--- src/rtl/mem_bus_interface_pkg.sv ---
// rtl/mem_bus_interface_pkg.sv - shared bus-unit constants and state encoding
package mem_bus_interface_pkg;

  localparam int DATA_WIDTH = 8;
  localparam int ADDR_WIDTH = 2 * DATA_WIDTH;

  typedef enum logic [1:0] {
    IDLE   = 2'd0,
    ACCESS = 2'd1,
    ERR    = 2'd2
  } bus_state_e;

endpackage

--- src/rtl/mem_bus_interface_wait_timer.sv ---
// rtl/mem_bus_interface_wait_timer.sv - wait-state counter; expire flags the last allowed ACCESS cycle
module wait_timer #(
  parameter int MAX_WAIT = 15
) (
  input  logic clk,
  input  logic rst,
  input  logic clr,
  input  logic en,
  output logic expire
);

  localparam int CW = $clog2(MAX_WAIT + 1);

  logic [CW-1:0] cnt_q;

  always_ff @(posedge clk or posedge rst) begin
    if (rst) begin
      cnt_q <= '0;
    end else if (clr) begin
      cnt_q <= '0;
    end else if (en) begin
      cnt_q <= cnt_q + CW'(1);
    end
  end

  assign expire = (cnt_q == CW'(MAX_WAIT - 1));

endmodule

--- src/rtl/mem_bus_interface.sv ---
// rtl/mem_bus_interface.sv - latches core address/data and runs a req/ack memory transaction with timeout
module mem_bus_interface #(
  parameter int DATA_WIDTH = mem_bus_interface_pkg::DATA_WIDTH,
  parameter int MAX_WAIT   = 15
) (
  input  logic                    clk,
  input  logic                    rst,
  input  logic [DATA_WIDTH-1:0]   abl,
  input  logic [DATA_WIDTH-1:0]   abh,
  input  logic [DATA_WIDTH-1:0]   db,
  input  logic                    rw,
  input  logic                    sync,
  input  logic                    cyc_valid,
  output logic                    core_rdy,
  output logic [DATA_WIDTH-1:0]   dl,
  output logic [DATA_WIDTH-1:0]   ir,
  output logic                    bus_err,
  output logic [2*DATA_WIDTH-1:0] mem_addr,
  output logic [DATA_WIDTH-1:0]   mem_wdata,
  output logic                    mem_we,
  output logic                    mem_req,
  input  logic                    mem_ack,
  input  logic [DATA_WIDTH-1:0]   mem_rdata
);

  import mem_bus_interface_pkg::*;

  bus_state_e                state_q, state_d;
  logic [2*DATA_WIDTH-1:0]   addr_q, addr_d;
  logic [DATA_WIDTH-1:0]     wdata_q, wdata_d;
  logic [DATA_WIDTH-1:0]     dl_q, dl_d;
  logic [DATA_WIDTH-1:0]     ir_q, ir_d;
  logic                      rw_q, rw_d;
  logic                      sync_q, sync_d;
  logic                      tmr_clr, tmr_en, tmr_expire;

  wait_timer #(.MAX_WAIT(MAX_WAIT)) u_wait_timer (
    .clk    (clk),
    .rst    (rst),
    .clr    (tmr_clr),
    .en     (tmr_en),
    .expire (tmr_expire)
  );

  always_ff @(posedge clk or posedge rst) begin
    if (rst) begin
      state_q <= IDLE;
      addr_q  <= '0;
      wdata_q <= '0;
      dl_q    <= '0;
      ir_q    <= '0;
      rw_q    <= 1'b1;
      sync_q  <= 1'b0;
    end else begin
      state_q <= state_d;
      addr_q  <= addr_d;
      wdata_q <= wdata_d;
      dl_q    <= dl_d;
      ir_q    <= ir_d;
      rw_q    <= rw_d;
      sync_q  <= sync_d;
    end
  end

  // Ack is checked before the timer so a reply on the final wait cycle still completes.
  always_comb begin
    state_d = state_q;
    addr_d  = addr_q;
    wdata_d = wdata_q;
    dl_d    = dl_q;
    ir_d    = ir_q;
    rw_d    = rw_q;
    sync_d  = sync_q;
    tmr_clr = 1'b0;
    tmr_en  = 1'b0;
    case (state_q)
      IDLE: begin
        if (cyc_valid) begin
          state_d = ACCESS;
          addr_d  = {abh, abl};
          wdata_d = db;
          rw_d    = rw;
          sync_d  = sync;
          tmr_clr = 1'b1;
        end
      end
      ACCESS: begin
        if (mem_ack) begin
          state_d = IDLE;
          if (rw_q) begin
            dl_d = mem_rdata;
            if (sync_q) ir_d = mem_rdata;
          end
        end else if (tmr_expire) begin
          state_d = ERR;
        end else begin
          tmr_en = 1'b1;
        end
      end
      ERR:     state_d = IDLE;
      default: state_d = IDLE;
    endcase
  end

  // Handshake outputs decode from state alone, keeping mem_ack off any combinational path.
  assign core_rdy  = (state_q == IDLE);
  assign mem_req   = (state_q == ACCESS);
  assign mem_we    = (state_q == ACCESS) && !rw_q;
  assign bus_err   = (state_q == ERR);
  assign mem_addr  = addr_q;
  assign mem_wdata = wdata_q;
  assign dl        = dl_q;
  assign ir        = ir_q;

endmodule

--- config.mk ---
export PLATFORM = ihp-sg13g2
export DESIGN_NAME = mem_bus_interface
export DESIGN_NICKNAME = d
export VERILOG_FILES = /design/src/rtl/mem_bus_interface_pkg.sv /design/src/rtl/mem_bus_interface_wait_timer.sv /design/src/rtl/mem_bus_interface.sv
export SDC_FILE = /design/constraint.sdc
export NUM_CORES = 1
export LEC_CHECK = 0
export ABC_AREA = 1
export BUFFER_PORTS_ARGS = -buffer_cell sg13g2_buf_2
export CORE_UTILIZATION = 53
export DETAILED_ROUTE_END_ITERATION = 10
export PLACE_DENSITY = 0.89
export SLEW_MARGIN = 25
export SYNTH_ARGS = -nofsm -noshare
export SYNTH_HDL_FRONTEND = slang
export SYNTH_SLANG_ARGS = --single-unit
--- constraint.sdc ---
create_clock -name clk -period 1.8 [get_ports clk]
set_input_delay 0.18 -clock clk [delete_from_list [all_inputs] [get_ports clk]]
set_output_delay 0.18 -clock clk [all_outputs]
set_load 0.03 [all_outputs]
; After elaboration in Yosys (flattened, before gate mapping)
; Index checks and enable logic that the tools add are counted.
; W data, S select, Z words.
[totals]
wordCells = 33
in_bits = 38
register_bits = 48
[op_classes]
n_reduce_logical = 8
eq_ne = 5
add_sub_neg = 1
mux = 11
[op_table]
columns = cell, count
row1 = $mux W4, 2
row2 = $mux W2, 3
row3 = $mux W1, 5
row4 = $add A4 B1 Y4 const B, 1
row5 = $eq A4 B4 Y1 const B, 1
row6 = $pmux W2 S2, 1
row7 = $reduce_and A2 Y1, 2
row8 = $reduce_and A4 Y1, 1
row9 = $ne A3 B1 Y1 const B, 1
row10 = $reduce_and A3 Y1, 1
row11 = $eq A2 B1 Y1 const B, 1
row12 = $eq A2 B2 Y1 const B, 1
row13 = $logic_not A2 Y1, 1
row14 = $ne A2 B2 Y1 const B, 1
row15 = $reduce_bool A2 Y1, 1
row16 = $logic_and A1 B1 Y1, 1
row17 = $logic_not A1 Y1, 1

; Logic depth before layout (Yosys ltp)
; Gate-level depths: netlist (run 1).
[logic_depth]
ltp_word = 6
mapped_depth = 8

; Modules after synthesis
; Synthesis (run 1) repeated with hierarchy kept, for this count alone.
[unflattened]
cells_unflattened = 225
hier_area_um2 = 3786.7
[by_module_without_submodules]
columns = module, area_per_inst_um2, cells_per_inst, instances, seq_area_each_um2
row1 = mem_bus_interface, 3409.3, 200, 1, 2155.5
row2 = wait_timer, 377.4, 25, 1, 196.0

; Worst setup path after synthesis (run 1)
; OpenSTA, ideal clock, no wires.
[synth_path]
path_type = reg2reg
startpoint = reg state_q[1]
endpoint = reg addr_q[10] (netlist: mem_addr[10])
arrival_ns = 0.896
path_stages_with_launch = 5
path_buffers = 1
required_time_ns = 1.681
slack_ns = 0.785
path_cell_list = dfrbpq_1 -> nor2_1 -> nand2_1 -> buf_2 -> mux2_1
[synth_between]
elab_chain_len = 2
[synth_lines]
columns = element, line_no
row1 = from (decl), mem_bus_interface.sv:28  ; bus_state_e state_q, state_d;
row2 = from (signal assigned), mem_bus_interface.sv:55  ; state_q <= state_d;
row3 = $logic_not A2 Y1, --
row4 = via core_rdy, mem_bus_interface.sv:14  ; output logic core_rdy,
row5 = $reduce_and A2 Y1 (no line), --
row6 = to (signal assigned), mem_bus_interface.sv:56  ; addr_q <= addr_d;
row7 = to (decl), mem_bus_interface.sv:29  ; logic [2*DATA_WIDTH-1:0] addr_q, addr_d;
; The timed path passes the listed nets, and every way through them passes these cells.
; A chain may end at the register's enable or synchronous reset.

; Worst setup path in the final report (run 1)
[layout_path]
startpoint = reg state_q[0]
endpoint = reg ir_q[6] (netlist: ir[6])
[layout_between]
elab_chain_len = 2
[layout_lines]
columns = element, line_no
row1 = $eq A2 B1 Y1, mem_bus_interface.sv:76  ; case (state_q)
row2 = $reduce_and A4 Y1 (no line), --
row3 = to (signal assigned), mem_bus_interface.sv:59  ; ir_q <= ir_d;
row4 = to (decl), mem_bus_interface.sv:32  ; logic [DATA_WIDTH-1:0] ir_q, ir_d;
; No other way between the ends.

==> results of run 1 <==
[cells by family (layout without fill, tap and decap cells)]
group | count (synthesis) | count (layout) | synth area share [%]
and+or+nand+nor | 55 | 55 | 12.0
DFF | 48 | 48 | 64.8
buffers and inverters | 31 | 133 | 6.20
muxes | 25 | 25 | 12.5
AOI/OAI and AO/OA | 18 | 18 | 4.50
[cell type report]
| type | count | area, um2 |
|---|---|---|
| Timing Repair Buffer | 99 | 865 |
| Clock buffer | 9 | 131 |
| Fill cell | 298 | 1980 |
| Inverter | 25 | 142 |
| Sequential cell | 48 | 2350 |
| Multi-Input combinational cell | 98 | 1050 |
[worst max-delay path: cells and delay by family (launching register included)]
kind / cells / cell delay [ps]
and+or+nand+nor: 4 / 510
AOI/OAI and AO/OA: 1 / 40
buffers and inverters: 2 / 230
DFF: 1 / 220
[worst max path at each step]
stage,end,slack (ps)
floorplan,dl[0],570
finish,ir[6],670
global route,ir[6],550
CTS,ir[6],660
global placement,ir[3],730
detailed placement,ir[6],680
[sequential cells by signal, indices dropped and copies added, names as in the netlist]
name,cells
sync_q,1
dl,8
state_q,2
mem_addr,16
mem_wdata,8
u_wait_timer.cnt_q,4
ir,8
rw_q,1
[placed cells by master (no fill, tap or decap)]
cell type / n
sg13g2_buf_2: 81
sg13g2_dfrbpq_1: 48
sg13g2_nand2_1: 31
sg13g2_mux2_1: 25
sg13g2_inv_1: 24
sg13g2_buf_1: 18
sg13g2_o21ai_1: 17
sg13g2_nor2_1: 10
sg13g2_buf_4: 9
sg13g2_nand3_1: 4
sg13g2_nor3_1: 4
sg13g2_nand2_2: 2
sg13g2_nor2b_1: 2
sg13g2_inv_4: 1
sg13g2_nor2_2: 1
sg13g2_nor2b_2: 1
sg13g2_a21oi_1: 1
[synthesized netlist by cell type (2+ instances only)]
master	number	area (um2)
sg13g2_dfrbpq_1	48	2350
sg13g2_o21ai_1	17	154
sg13g2_nand3_1	4	36.3
sg13g2_nand2_1	31	225
sg13g2_mux2_1	25	454
sg13g2_nor3_1	4	36.3
sg13g2_nor2b_1	2	18.1
sg13g2_nor2_1	10	72.6
sg13g2_nand2_2	2	21.8
sg13g2_buf_4	3	43.5
sg13g2_inv_1	24	131
[power by group through the flow]
stage          sequential (mW)  clock [mW]  combinational (mW)
2_1_floorplan             2.17           0               0.239
3_3_place_gp              1.94           0               0.758
3_5_place_dp              1.94           0               0.773
4_1_cts                   1.93       0.402               0.773
5_1_grt                   1.95       0.443               0.820
6_report                  1.92       0.390               0.759
[routing by layer]
metal | track usage [%] | wire length (um) | vias to the layer above
Metal5 | 0 | 0 | -
Metal4 | 0 | 98 | 0
Metal3 | 11.1 | 3010 | 20
Metal2 | 16.2 | 3170 | 585
Metal1 | - | - | 815
[through the flow]
step,cells,total power [mW],util [%],instance area (um2)
floorplan,177,2.41,-,3630
global placement,270,2.69,67.7,4410
detailed placement,270,2.71,67.7,4410
CTS,279,3.10,69.7,4540
global route,279,3.22,69.7,4540
finish,279,3.07,69.7,4540
==> impl_table.tex, run 1 <==
\begin{tabular}{lr}
\hline
Metric & Value \\
\hline
\multicolumn{2}{l}{\textbf{Timing}} \\
\quad Max Freq & 885 MHz \\
\quad Minimum clock period & 1130 ps \\
\quad Final setup violation count & 0 \\
\quad Post-route fraction of the period consumed by the critical path & 62.8\% \\
\quad Pins over their slew limit & 0 \\
\quad Worst Setup Slack, final & 670 ps \\
\quad Actual slew at the worst max-slew pin & 225 ps \\
\quad Worst slew margin relative to its limit & 91.0\% \\
\quad Number of max-fanout violations in the final report & 0 \\
\quad Unrepaired setup endpoints after global routing & no \\
\quad WHS & 98.8 ps \\
\quad Setup TNS Final & 0 ps \\
\quad Worst clock skew on the final layout & 5.50 ps \\
\quad Endpoints failing hold & 0 \\
\multicolumn{2}{l}{\textbf{Yosys}} \\
\quad Synth warn & 1 \\
\quad Primary FF master, synth & sg13g2\_dfrbpq\_1 \\
\quad Netlist area before placement & 3630 um2 \\
\quad Post-synthesis net count & 215 \\
\quad Register area share after synthesis & 64.8\% \\
\quad Mapped Cells & 177 \\
\quad Mean cell area of the mapped netlist & 20.5 um2 \\
\quad Synth unique cells & 18 \\
\quad Flop and latch count out of synthesis & 48 \\
\multicolumn{2}{l}{\textbf{Critical path}} \\
\quad R2R cell count & 7 \\
\quad Largest stage delay on the critical path & 220 ps \\
\quad Classification of the worst setup path & register to register \\
\quad Slowest stage cell, crit path & sg13g2\_dfrbpq\_1 \\
\quad Highest fanout seen on the critical path & 8 \\
\quad FF-to-FF Start & state\_q[0] \\
\quad Endpoint arrival time on the critical path & 1230 ps \\
\quad CP Data Required Time & 1900 ps \\
\quad Endpoint class of the critical path & register \\
\quad Worst reg2reg path endpoint & ir[6] \\
\quad CP Cell Sequence & inv\_4 > nor2\_2 > nand3\_1 > nor2b\_2 > buf\_1 > nand2\_1 > o21ai\_1 \\
\quad Source of the critical timing path & state\_q[0] \\
\quad Worst reg-to-reg setup slack & 670 ps \\
\quad CP Launch Type & register \\
\multicolumn{2}{l}{\textbf{Clock tree}} \\
\quad Total clock sinks & 48 \\
\quad Largest buffer count on any clock path & 2 \\
\quad TritonCTS clock tree & built \\
\quad CTS Hold Buffers Added & 0 \\
\quad Library cell used as clock root buffer & sg13g2\_buf\_4 \\
\quad \# resized after CTS & 0 \\
\quad Clock latency on the worst-skew pair & 230 ps \\
\quad Number of clock buffers inserted by TritonCTS & 9 \\
\quad \# Post-CTS Setup Buffers & 0 \\
\quad Clock transition at path regs & 50 ps \\
\quad CTS H-Tree Depth & 3 \\
\multicolumn{2}{l}{\textbf{Min path}} \\
\quad Hold crit path type & primary input to register \\
\quad Critical hold path startpoint & rw \\
\quad Hold Path Cell Cnt & 2 \\
\quad End of the worst hold path & rw\_q \\
\multicolumn{2}{l}{\textbf{Routing}} \\
\quad Average wire per standard cell & 22.5 um \\
\quad Overall routed net length & 6.28 mm \\
\quad Post-route ant nets & 0 \\
\quad DRC Markers & 0 \\
\quad Vias & 1420 \\
\quad Detailed Routing Iterations Pass 1 & 4 \\
\quad Iteration-0 DRC Markers & 65 \\
\quad Drt via density & 5.09 \\
\multicolumn{2}{l}{\textbf{Floorplan}} \\
\quad Horizontal die dimension & 118 um \\
\quad Initial Utilization & 55.7\% \\
\quad Full die area & 13900 um2 \\
\quad Vert. Die Dim & 118 um \\
\quad Core outline area & 6520 um2 \\
\quad I/O Pins & 82 \\
\quad Well-tap cell count & 0 \\
\quad Placement Rows & 21 \\
\multicolumn{2}{l}{\textbf{Power}} \\
\quad Switching part of the total power & 24.8\% \\
\quad Combinational Power Share & 24.7\% \\
\quad Switch Pwr & 0.763 mW \\
\quad Static power due to leakage & 155 nW \\
\quad Ratio of total power to cell area & 677 nW/um2 \\
\quad Clock Power Share & 12.7\% \\
\quad IR Drop Worst-Case VDD & 9.10 mV \\
\quad Power Internal & 2.31 mW \\
\quad Flop pwr share & 62.6\% \\
\multicolumn{2}{l}{\textbf{Layout}} \\
\quad Number of nets in the finished design & 319 \\
\quad Area growth syn-to-layout & 25.2\% \\
\quad Number of diodes added for antenna fixing & 0 \\
\quad Fraction of final layout cells with drive strength greater than 1 & 34.1\% \\
\multicolumn{2}{l}{\textbf{Global routing}} \\
\quad Total grt overflow & 0 \\
\quad Initial antenna violation count & 0 \\
\quad Largest net degree at the start of global routing & 9 \\
\quad Via count of the first global-routing pass & 1528 \\
\quad GRT Resource Usage Total & 6.68\% \\
\quad First-pass GRT wire length & 9.95 mm \\
\multicolumn{2}{l}{\textbf{Place}} \\
\quad Detailed-placement wirelength estimate & 5.27 mm \\
\quad Global placement routability congestion & 0.545 \\
\quad Pre-CTS setup slack & 675 ps \\
\quad Input/output buffers & 81 \\
\multicolumn{2}{l}{\textbf{Flow run}} \\
\quad Max Cap Violations & 0 \\
\multicolumn{2}{l}{\textbf{Run status}} \\
\quad Result of the run & completed \\
\hline
\end{tabular}
(Power assumes the default switching activity.)
==> inputs of run 2 (changes only) <==
--- a/config.mk
+++ b/config.mk
@@ -7,9 +7,9 @@
 export LEC_CHECK = 0
 export ABC_AREA = 1
 export BUFFER_PORTS_ARGS = -buffer_cell sg13g2_buf_2
-export CORE_UTILIZATION = 53
+export CORE_UTILIZATION = 45
 export DETAILED_ROUTE_END_ITERATION = 10
-export PLACE_DENSITY = 0.89
+export PLACE_DENSITY = 0.81
 export SLEW_MARGIN = 25
 export SYNTH_ARGS = -nofsm -noshare
 export SYNTH_HDL_FRONTEND = slang
==> constraint.sdc (replaced) <==
create_clock -name clk -period 0.9 [get_ports clk]
set_input_delay 0.09 -clock clk [delete_from_list [all_inputs] [get_ports clk]]
set_output_delay 0.09 -clock clk [all_outputs]
set_load 0.03 [all_outputs]
==> impl_table.tex, run 2 (synthesis results as in run 1) <==
\begin{tabular}{lr}
\hline
Metric & Value \\
\hline
\multicolumn{2}{l}{\textbf{Layout}} \\
\quad Number of filler instances in the final layout & 399 (was 298) \\
\quad Max reg flops & 16 (unchanged) \\
\quad Multi-input logic area & 1090 um2 (was 1050 um2) \\
\quad Leading cell type in the layout, fill and taps excluded & sg13g2\_buf\_2 (unchanged) \\
\quad Commonest cells after routing, fill and taps aside & sg13g2\_buf\_2, sg13g2\_dfrbpq\_1, sg13g2\_mux2\_1, sg13g2\_buf\_1, sg13g2\_nand2\_1 (was sg13g2\_buf\_2, sg13g2\_dfrbpq\_1, sg13g2\_nand2\_1, sg13g2\_mux2\_1, sg13g2\_inv\_1) \\
\quad Number of diodes added for antenna fixing & 0 (unchanged) \\
\quad Area growth syn-to-layout & 34.9\% (was 25.2\%) \\
\quad Final Instance Count excl. Fillers & 301 (was 279) \\
\quad Final core occ & 63.0\% (was 69.7\%) \\
\quad Number of nets in the finished design & 334 (was 319) \\
\quad Fraction of final layout cells with drive strength greater than 1 & 41.2\% (was 34.1\%) \\
\quad Register cell area after layout & 2360 um2 (was 2350 um2) \\
\multicolumn{2}{l}{\textbf{Place}} \\
\quad Pre-CTS setup slack & -65.6 ps (was 675 ps) \\
\quad Input/output buffers & 81 (unchanged) \\
\quad Global placement routability congestion & 0.546 (was 0.545) \\
\quad Inst Count DP & 278 (was 270) \\
\quad Detailed-placement wirelength estimate & 5.50 mm (was 5.27 mm) \\
\multicolumn{2}{l}{\textbf{Clock tree}} \\
\quad CTS H-Tree Depth & 3 (unchanged) \\
\quad Clock transition at path regs & 50 ps (about the same) \\
\quad TritonCTS clock tree & built (unchanged) \\
\quad Library cell used as clock root buffer & sg13g2\_buf\_4 (unchanged) \\
\quad Number of clock buffers inserted by TritonCTS & 9 (unchanged) \\
\quad Clock latency on the worst-skew pair & 220 ps (was 230 ps) \\
\quad Largest buffer count on any clock path & 2 (unchanged) \\
\quad Total clock sinks & 48 (unchanged) \\
\multicolumn{2}{l}{\textbf{Timing}} \\
\quad Actual slew at the worst max-slew pin & 221 ps (was 225 ps) \\
\quad Worst Setup Slack, final & 8.63 ps (was 670 ps) \\
\quad Worst slew margin relative to its limit & 91.2\% (was 91.0\%) \\
\quad Setup TNS Final & 0 ps (unchanged) \\
\quad Minimum clock period & 891 ps (was 1130 ps) \\
\quad Worst clock skew on the final layout & 7.66 ps (was 5.50 ps) \\
\quad Number of max-fanout violations in the final report & 0 (unchanged) \\
\quad Unrepaired setup endpoints after global routing & yes (was no) \\
\quad Final setup violation count & 0 (unchanged) \\
\quad Post-route fraction of the period consumed by the critical path & 99.0\% (was 62.8\%) \\
\quad Pins over their slew limit & 0 (unchanged) \\
\quad Max Freq & 1120 MHz (was 885 MHz) \\
\quad Endpoints failing hold & 0 (unchanged) \\
\multicolumn{2}{l}{\textbf{Flow run}} \\
\quad Max Cap Violations & 0 (unchanged) \\
\multicolumn{2}{l}{\textbf{Global routing}} \\
\quad GRT Resource Usage Total & 6.23\% (was 6.68\%) \\
\quad Initial antenna violation count & 0 (unchanged) \\
\quad Total grt overflow & 0 (unchanged) \\
\quad Via count of the first global-routing pass & 1675 (was 1528) \\
\quad First-pass GRT wire length & 10.7 mm (was 9.95 mm) \\
\quad Largest net degree at the start of global routing & 9 (unchanged) \\
\multicolumn{2}{l}{\textbf{Power}} \\
\quad Clock Power Share & 14.3\% (was 12.7\%) \\
\quad Switching part of the total power & 25.0\% (was 24.8\%) \\
\quad IR Drop Worst-Case VDD & 18.0 mV (was 9.10 mV) \\
\quad Power Internal & 4.78 mW (was 2.31 mW) \\
\quad Switch Pwr & 1.60 mW (was 0.763 mW) \\
\quad Static power due to leakage & 213 nW (was 155 nW) \\
\quad Combinational Power Share & 25.4\% (was 24.7\%) \\
\quad Flop pwr share & 60.3\% (was 62.6\%) \\
\quad Ratio of total power to cell area & 1300 nW/um2 (was 677 nW/um2) \\
\multicolumn{2}{l}{\textbf{Floorplan}} \\
\quad Horizontal die dimension & 125 um (was 118 um) \\
\quad I/O Pins & 82 (unchanged) \\
\quad Placement Rows & 23 (was 21) \\
\quad Core outline area & 7760 um2 (was 6520 um2) \\
\quad Vert. Die Dim & 125 um (was 118 um) \\
\quad Full die area & 15600 um2 (was 13900 um2) \\
\quad Well-tap cell count & 0 (unchanged) \\
\quad Initial Utilization & 46.7\% (was 55.7\%) \\
\multicolumn{2}{l}{\textbf{Critical path}} \\
\quad Highest fanout seen on the critical path & 3 (was 8) \\
\quad CP Data Required Time & 1010 ps (was 1900 ps) \\
\quad Endpoint class of the critical path & register (unchanged) \\
\quad Endpoint arrival time on the critical path & 1000 ps (was 1230 ps) \\
\quad CP Launch Type & register (unchanged) \\
\quad Classification of the worst setup path & register to register (unchanged) \\
\multicolumn{2}{l}{\textbf{Routing}} \\
\quad Post-route ant nets & 0 (unchanged) \\
\quad Average wire per standard cell & 22.9 um (was 22.5 um) \\
\quad Drt via density & 4.94 (was 5.09) \\
\quad DRC Markers & 0 (unchanged) \\
\quad Iteration-0 DRC Markers & 73 (was 65) \\
\quad Detailed Routing Iterations Pass 1 & 4 (unchanged) \\
\quad Vias & 1487 (was 1420) \\
\quad Overall routed net length & 6.89 mm (was 6.28 mm) \\
\multicolumn{2}{l}{\textbf{Min path}} \\
\quad Hold crit path type & primary input to register (unchanged) \\
\multicolumn{2}{l}{\textbf{Run status}} \\
\quad Result of the run & completed (unchanged) \\
\hline
\end{tabular}
-- run 2: changes by cell type in the layout (fill, tap and decap cells not counted), moves of 3 or more --
| cell | previous run | this run |
|---|---|---|
| sg13g2_buf_2 | 81 | 85 |
| sg13g2_nor2_2 | 1 | 4 |
| sg13g2_nand2_2 | 2 | 9 |
| sg13g2_nor2_1 | 10 | 7 |
| sg13g2_buf_4 | 9 | 13 |
| sg13g2_buf_1 | 18 | 25 |
| sg13g2_buf_8 | 0 | 6 |
| sg13g2_nand2_1 | 31 | 24 |
-- run 2: worst max-delay path, stage by stage (launching register included) --
cell	delay, ps
sg13g2_dfrbpq_2	200
sg13g2_buf_2	80
sg13g2_nor2_2	90
sg13g2_nand2_2	90
sg13g2_buf_2	100
sg13g2_buf_2	90
sg13g2_mux2_1	130
-- run 2: timing repair --
action	4_1_cts	5_1_grt
setup endpoints to repair	16	47
gates resized for setup	7	20
hold buffers	1	0
setup buffers	3	3
pin swaps	2	2
endpoints found under the hold margin	1	0
-- run 2: layer usage --
layer / share of wire, % / track usage [%] / wire (um) / up-vias
Metal2: 53 / 15.2 / 3630 / 637
Metal4: 0.41 / 0 / 28 / 0
Metal1: - / - / - / 846
Metal5: 0 / 0 / 0 / -
Metal3: 47 / 10.3 / 3230 / 4
-- run 2: metrics by stage --
stage          instance area [um2]  power, mW  hold WS [ps]
2_1_floorplan                 3630       4.82           171
3_3_place_gp                  4510       5.43           232
3_5_place_dp                  4530       5.47           234
4_1_cts                       4780       6.40          25.5
5_1_grt                       4890       6.67          17.6
6_report                      4890       6.38          33.9
-- run 2: final cells by class --
cell class	count	share of cell area, %
Clock buffer	16	3.71
Sequential cell	48	48.1
Multi-Input combinational cell	98	22.4
Inverter	25	2.97
Timing Repair Buffer	114	22.8
-- run 2: power by group through the flow --
stage / Clock (mW) / Combinational, mW / Sequential [mW]
2_1_floorplan: 0 / 0.473 / 4.34
3_3_place_gp: 0 / 1.55 / 3.88
3_5_place_dp: 0 / 1.58 / 3.89
4_1_cts: 0.940 / 1.60 / 3.86
5_1_grt: 1.03 / 1.74 / 3.90
6_report: 0.910 / 1.62 / 3.85
-- run 2: path summary, 6_finish.rpt --
check / from / endpoint / slack [ps] / depth (start not counted)
max: state_q[0] / mem_addr[15] / 9 / 6
min: mem_rdata[7] / ir[7] / 30 / 3
max reg2reg: state_q[0] / mem_addr[15] / 9 / 6
min reg2reg: dl[3] / dl[3] / 290 / 2
max in group asynchronous: rst / mem_wdata[0] / 350 / 5
min in group asynchronous: rst / u_wait_timer.cnt_q[0] / 130 / 2
==> inputs of run 3 (changes only) <==
--- a/config.mk
+++ b/config.mk
@@ -7,9 +7,10 @@
 export LEC_CHECK = 0
 export ABC_AREA = 1
 export BUFFER_PORTS_ARGS = -buffer_cell sg13g2_buf_2
-export CORE_UTILIZATION = 45
+export CORE_UTILIZATION = 43
 export DETAILED_ROUTE_END_ITERATION = 10
-export PLACE_DENSITY = 0.81
+export MAX_ROUTING_LAYER = Metal4
+export PLACE_DENSITY = 0.78
 export SLEW_MARGIN = 25
 export SYNTH_ARGS = -nofsm -noshare
 export SYNTH_HDL_FRONTEND = slang
==> impl_table.tex, run 3 (synthesis results as in run 1) <==
\begin{tabular}{lr}
\hline
Metric & Value \\
\hline
\multicolumn{2}{l}{\textbf{Floorplan}} \\
\quad Placement Rows & 23 (unchanged) \\
\quad I/O Pins & 82 (unchanged) \\
\quad Vert. Die Dim & 127 um (was 125 um) \\
\quad Well-tap cell count & 0 (unchanged) \\
\quad Horizontal die dimension & 127 um (was 125 um) \\
\quad Full die area & 16100 um2 (was 15600 um2) \\
\quad Initial Utilization & 45.7\% (was 46.7\%) \\
\quad Core outline area & 7930 um2 (was 7760 um2) \\
\multicolumn{2}{l}{\textbf{Global routing}} \\
\quad Total grt overflow & 0 (unchanged) \\
\quad GRT Resource Usage Total & 8.37\% (was 6.23\%) \\
\quad Initial antenna violation count & 0 (unchanged) \\
\quad Via count of the first global-routing pass & 1639 (was 1675) \\
\quad First-pass GRT wire length & 10.5 mm (was 10.7 mm) \\
\quad Largest net degree at the start of global routing & 9 (unchanged) \\
\multicolumn{2}{l}{\textbf{Min path}} \\
\quad Hold crit path type & primary input to register (unchanged) \\
\quad Critical hold path startpoint & mem\_rdata[0] (was mem\_rdata[7]) \\
\multicolumn{2}{l}{\textbf{Layout}} \\
\quad Final core occ & 61.7\% (was 63.0\%) \\
\quad Leading cell type in the layout, fill and taps excluded & sg13g2\_buf\_2 (unchanged) \\
\quad Number of filler instances in the final layout & 405 (was 399) \\
\quad Final cell area excluding filler cells & 4890 um2 (about the same) \\
\quad Fraction of final layout cells with drive strength greater than 1 & 43.1\% (was 41.2\%) \\
\quad Number of nets in the finished design & 332 (was 334) \\
\quad Number of diodes added for antenna fixing & 0 (unchanged) \\
\quad Max reg flops & 16 (unchanged) \\
\quad Area growth syn-to-layout & 34.9\% (about the same) \\
\quad Commonest cells after routing, fill and taps aside & sg13g2\_buf\_2, sg13g2\_dfrbpq\_1, sg13g2\_nand2\_1, sg13g2\_mux2\_1, sg13g2\_inv\_1 (was sg13g2\_buf\_2, sg13g2\_dfrbpq\_1, sg13g2\_mux2\_1, sg13g2\_buf\_1, sg13g2\_nand2\_1) \\
\multicolumn{2}{l}{\textbf{Critical path}} \\
\quad Source of the critical timing path & state\_q[1] (was state\_q[0]) \\
\quad Highest fanout seen on the critical path & 5 (was 3) \\
\quad Endpoint class of the critical path & register (unchanged) \\
\quad Critical path buffers and inverters & 1 (was 3) \\
\quad CP Launch Type & register (unchanged) \\
\quad CP Data Required Time & 1000 ps (was 1010 ps) \\
\quad Classification of the worst setup path & register to register (unchanged) \\
\quad Largest stage delay on the critical path & 210 ps (was 200 ps) \\
\quad CP Cell Sequence & nor2\_2 > nand3\_1 > nor2b\_2 > buf\_2 > nand2\_2 > o21ai\_1 (was buf\_2 > nor2\_2 > nand2\_2 > buf\_2 > buf\_2 > mux2\_1) \\
\quad Endpoint arrival time on the critical path & 980 ps (was 1000 ps) \\
\quad FF-to-FF Start & state\_q[1] (was state\_q[0]) \\
\quad Crit-path leading delay family & simple AND/OR/NAND/NOR gates (was buffers and inverters) \\
\quad Slowest stage cell, crit path & sg13g2\_dfrbpq\_2 (unchanged) \\
\multicolumn{2}{l}{\textbf{Clock tree}} \\
\quad Largest buffer count on any clock path & 2 (unchanged) \\
\quad Total clock sinks & 48 (unchanged) \\
\quad Clock transition at path regs & 50 ps (about the same) \\
\quad CTS H-Tree Depth & 3 (unchanged) \\
\quad Number of clock buffers inserted by TritonCTS & 9 (unchanged) \\
\quad Library cell used as clock root buffer & sg13g2\_buf\_4 (unchanged) \\
\quad Clock latency on the worst-skew pair & 230 ps (was 220 ps) \\
\quad TritonCTS clock tree & built (unchanged) \\
\multicolumn{2}{l}{\textbf{Routing}} \\
\quad Vias & 1480 (was 1487) \\
\quad Overall routed net length & 6.72 mm (was 6.89 mm) \\
\quad Iteration-0 DRC Markers & 65 (was 73) \\
\quad Post-route ant nets & 0 (unchanged) \\
\quad Drt via density & 4.95 (was 4.94) \\
\quad Detailed Routing Iterations Pass 1 & 4 (unchanged) \\
\quad Average wire per standard cell & 22.5 um (was 22.9 um) \\
\quad DRC Markers & 0 (unchanged) \\
\multicolumn{2}{l}{\textbf{Flow run}} \\
\quad Max Cap Violations & 0 (unchanged) \\
\multicolumn{2}{l}{\textbf{Timing}} \\
\quad Post-route fraction of the period consumed by the critical path & 97.6\% (was 99.0\%) \\
\quad Final setup violation count & 0 (unchanged) \\
\quad Pins over their slew limit & 0 (unchanged) \\
\quad Unrepaired setup endpoints after global routing & yes (unchanged) \\
\quad Actual slew at the worst max-slew pin & 198 ps (was 221 ps) \\
\quad Max Freq & 1140 MHz (was 1120 MHz) \\
\quad Number of max-fanout violations in the final report & 0 (unchanged) \\
\quad Minimum clock period & 878 ps (was 891 ps) \\
\quad Endpoints failing hold & 0 (unchanged) \\
\quad Worst clock skew on the final layout & 7.45 ps (was 7.66 ps) \\
\quad Worst slew margin relative to its limit & 92.1\% (was 91.2\%) \\
\multicolumn{2}{l}{\textbf{Place}} \\
\quad Global placement routability congestion & 0.681 (was 0.546) \\
\quad Input/output buffers & 81 (unchanged) \\
\quad Detailed-placement wirelength estimate & 5.38 mm (was 5.50 mm) \\
\quad DP Area & 4580 um2 (was 4530 um2) \\
\multicolumn{2}{l}{\textbf{Power}} \\
\quad Ratio of total power to cell area & 1300 nW/um2 (about the same) \\
\quad Static power due to leakage & 224 nW (was 213 nW) \\
\quad IR Drop Worst-Case VDD & 20.9 mV (was 18.0 mV) \\
\multicolumn{2}{l}{\textbf{Run status}} \\
\quad Result of the run & completed (unchanged) \\
\hline
\end{tabular}
[run 3: cell count changes in the layout (fill, tap and decap cells not counted)]
cell,delta
sg13g2_buf_2,+3
sg13g2_dfrbpq_2,+1
sg13g2_nor2_2,+1
sg13g2_nor2_1,-1
sg13g2_nor3_2,+2
sg13g2_nand2_1,+3
sg13g2_buf_4,+2
sg13g2_buf_8,-1
sg13g2_nor3_1,-2
sg13g2_dfrbpq_1,-1
sg13g2_nand2_2,-3
sg13g2_buf_1,-6
[run 3: area by class of cell]
| cell class | count | area (um2) | area share (%) |
|---|---|---|---|
| Sequential cell | 48 | 2360 | 48.2 |
| Timing Repair Buffer | 112 | 1110 | 22.6 |
| Multi-Input combinational cell | 98 | 1100 | 22.5 |
| Clock buffer | 16 | 181 | 3.71 |
| Inverter | 25 | 145 | 2.97 |
[run 3: layer usage]
layer / track usage [%] / routed length (um)
Metal5: - / 0
Metal2: 14.3 / 3480
Metal3: 10.3 / 3200
Metal4: 0 / 45
[run 3: worst register-to-register path: stages (launching register included)]
cell	delay (ps)
sg13g2_dfrbpq_2	210
sg13g2_nor2_2	70
sg13g2_nand3_1	120
sg13g2_nor2b_2	140
sg13g2_buf_2	130
sg13g2_nand2_2	40
sg13g2_o21ai_1	40
[run 3: final timing paths]
check / cells after the start / to / slack [ps]
max in group asynchronous: 4 / ir[6] / 490
min in group asynchronous: 2 / mem_wdata[0] / 130
min reg2reg: 2 / ir[5] / 290
min: 3 / ir[0] / 30
max reg2reg: 6 / ir[2] / 20
max: 6 / ir[2] / 20
[run 3: stage by stage]
step	power [mW]	setup slack (ps)	cells	hold WS (ps)	TNS (ps)
after global routing	6.69	-75.7	299	4.15	-1070
after CTS	6.40	1.36	294	0.336	0
after global placement	5.45	19.0	277	244	0
final	6.38	21.8	299	26.8	0
after detailed placement	5.49	-12.8	277	239	-58.7
after floorplan	4.82	-93.4	177	171	-830
[run 3: power breakdown]
group          total (mW)  switching (mW)  internal [mW]
combinational        1.62           0.946          0.678
sequential           3.85           0.204           3.64
clock               0.906           0.452          0.455
[run 3: what timing repair did]
| item | CTS | global route |
|---|---|---|
| hold endpoints to repair | 0 | 1 |
| gates resized for setup | 4 | 12 |
| endpoints found under the setup margin | 18 | 43 |
| setup buffers | 1 | 4 |
| hold buffers | 0 | 1 |
| pin swaps | 1 | 3 |
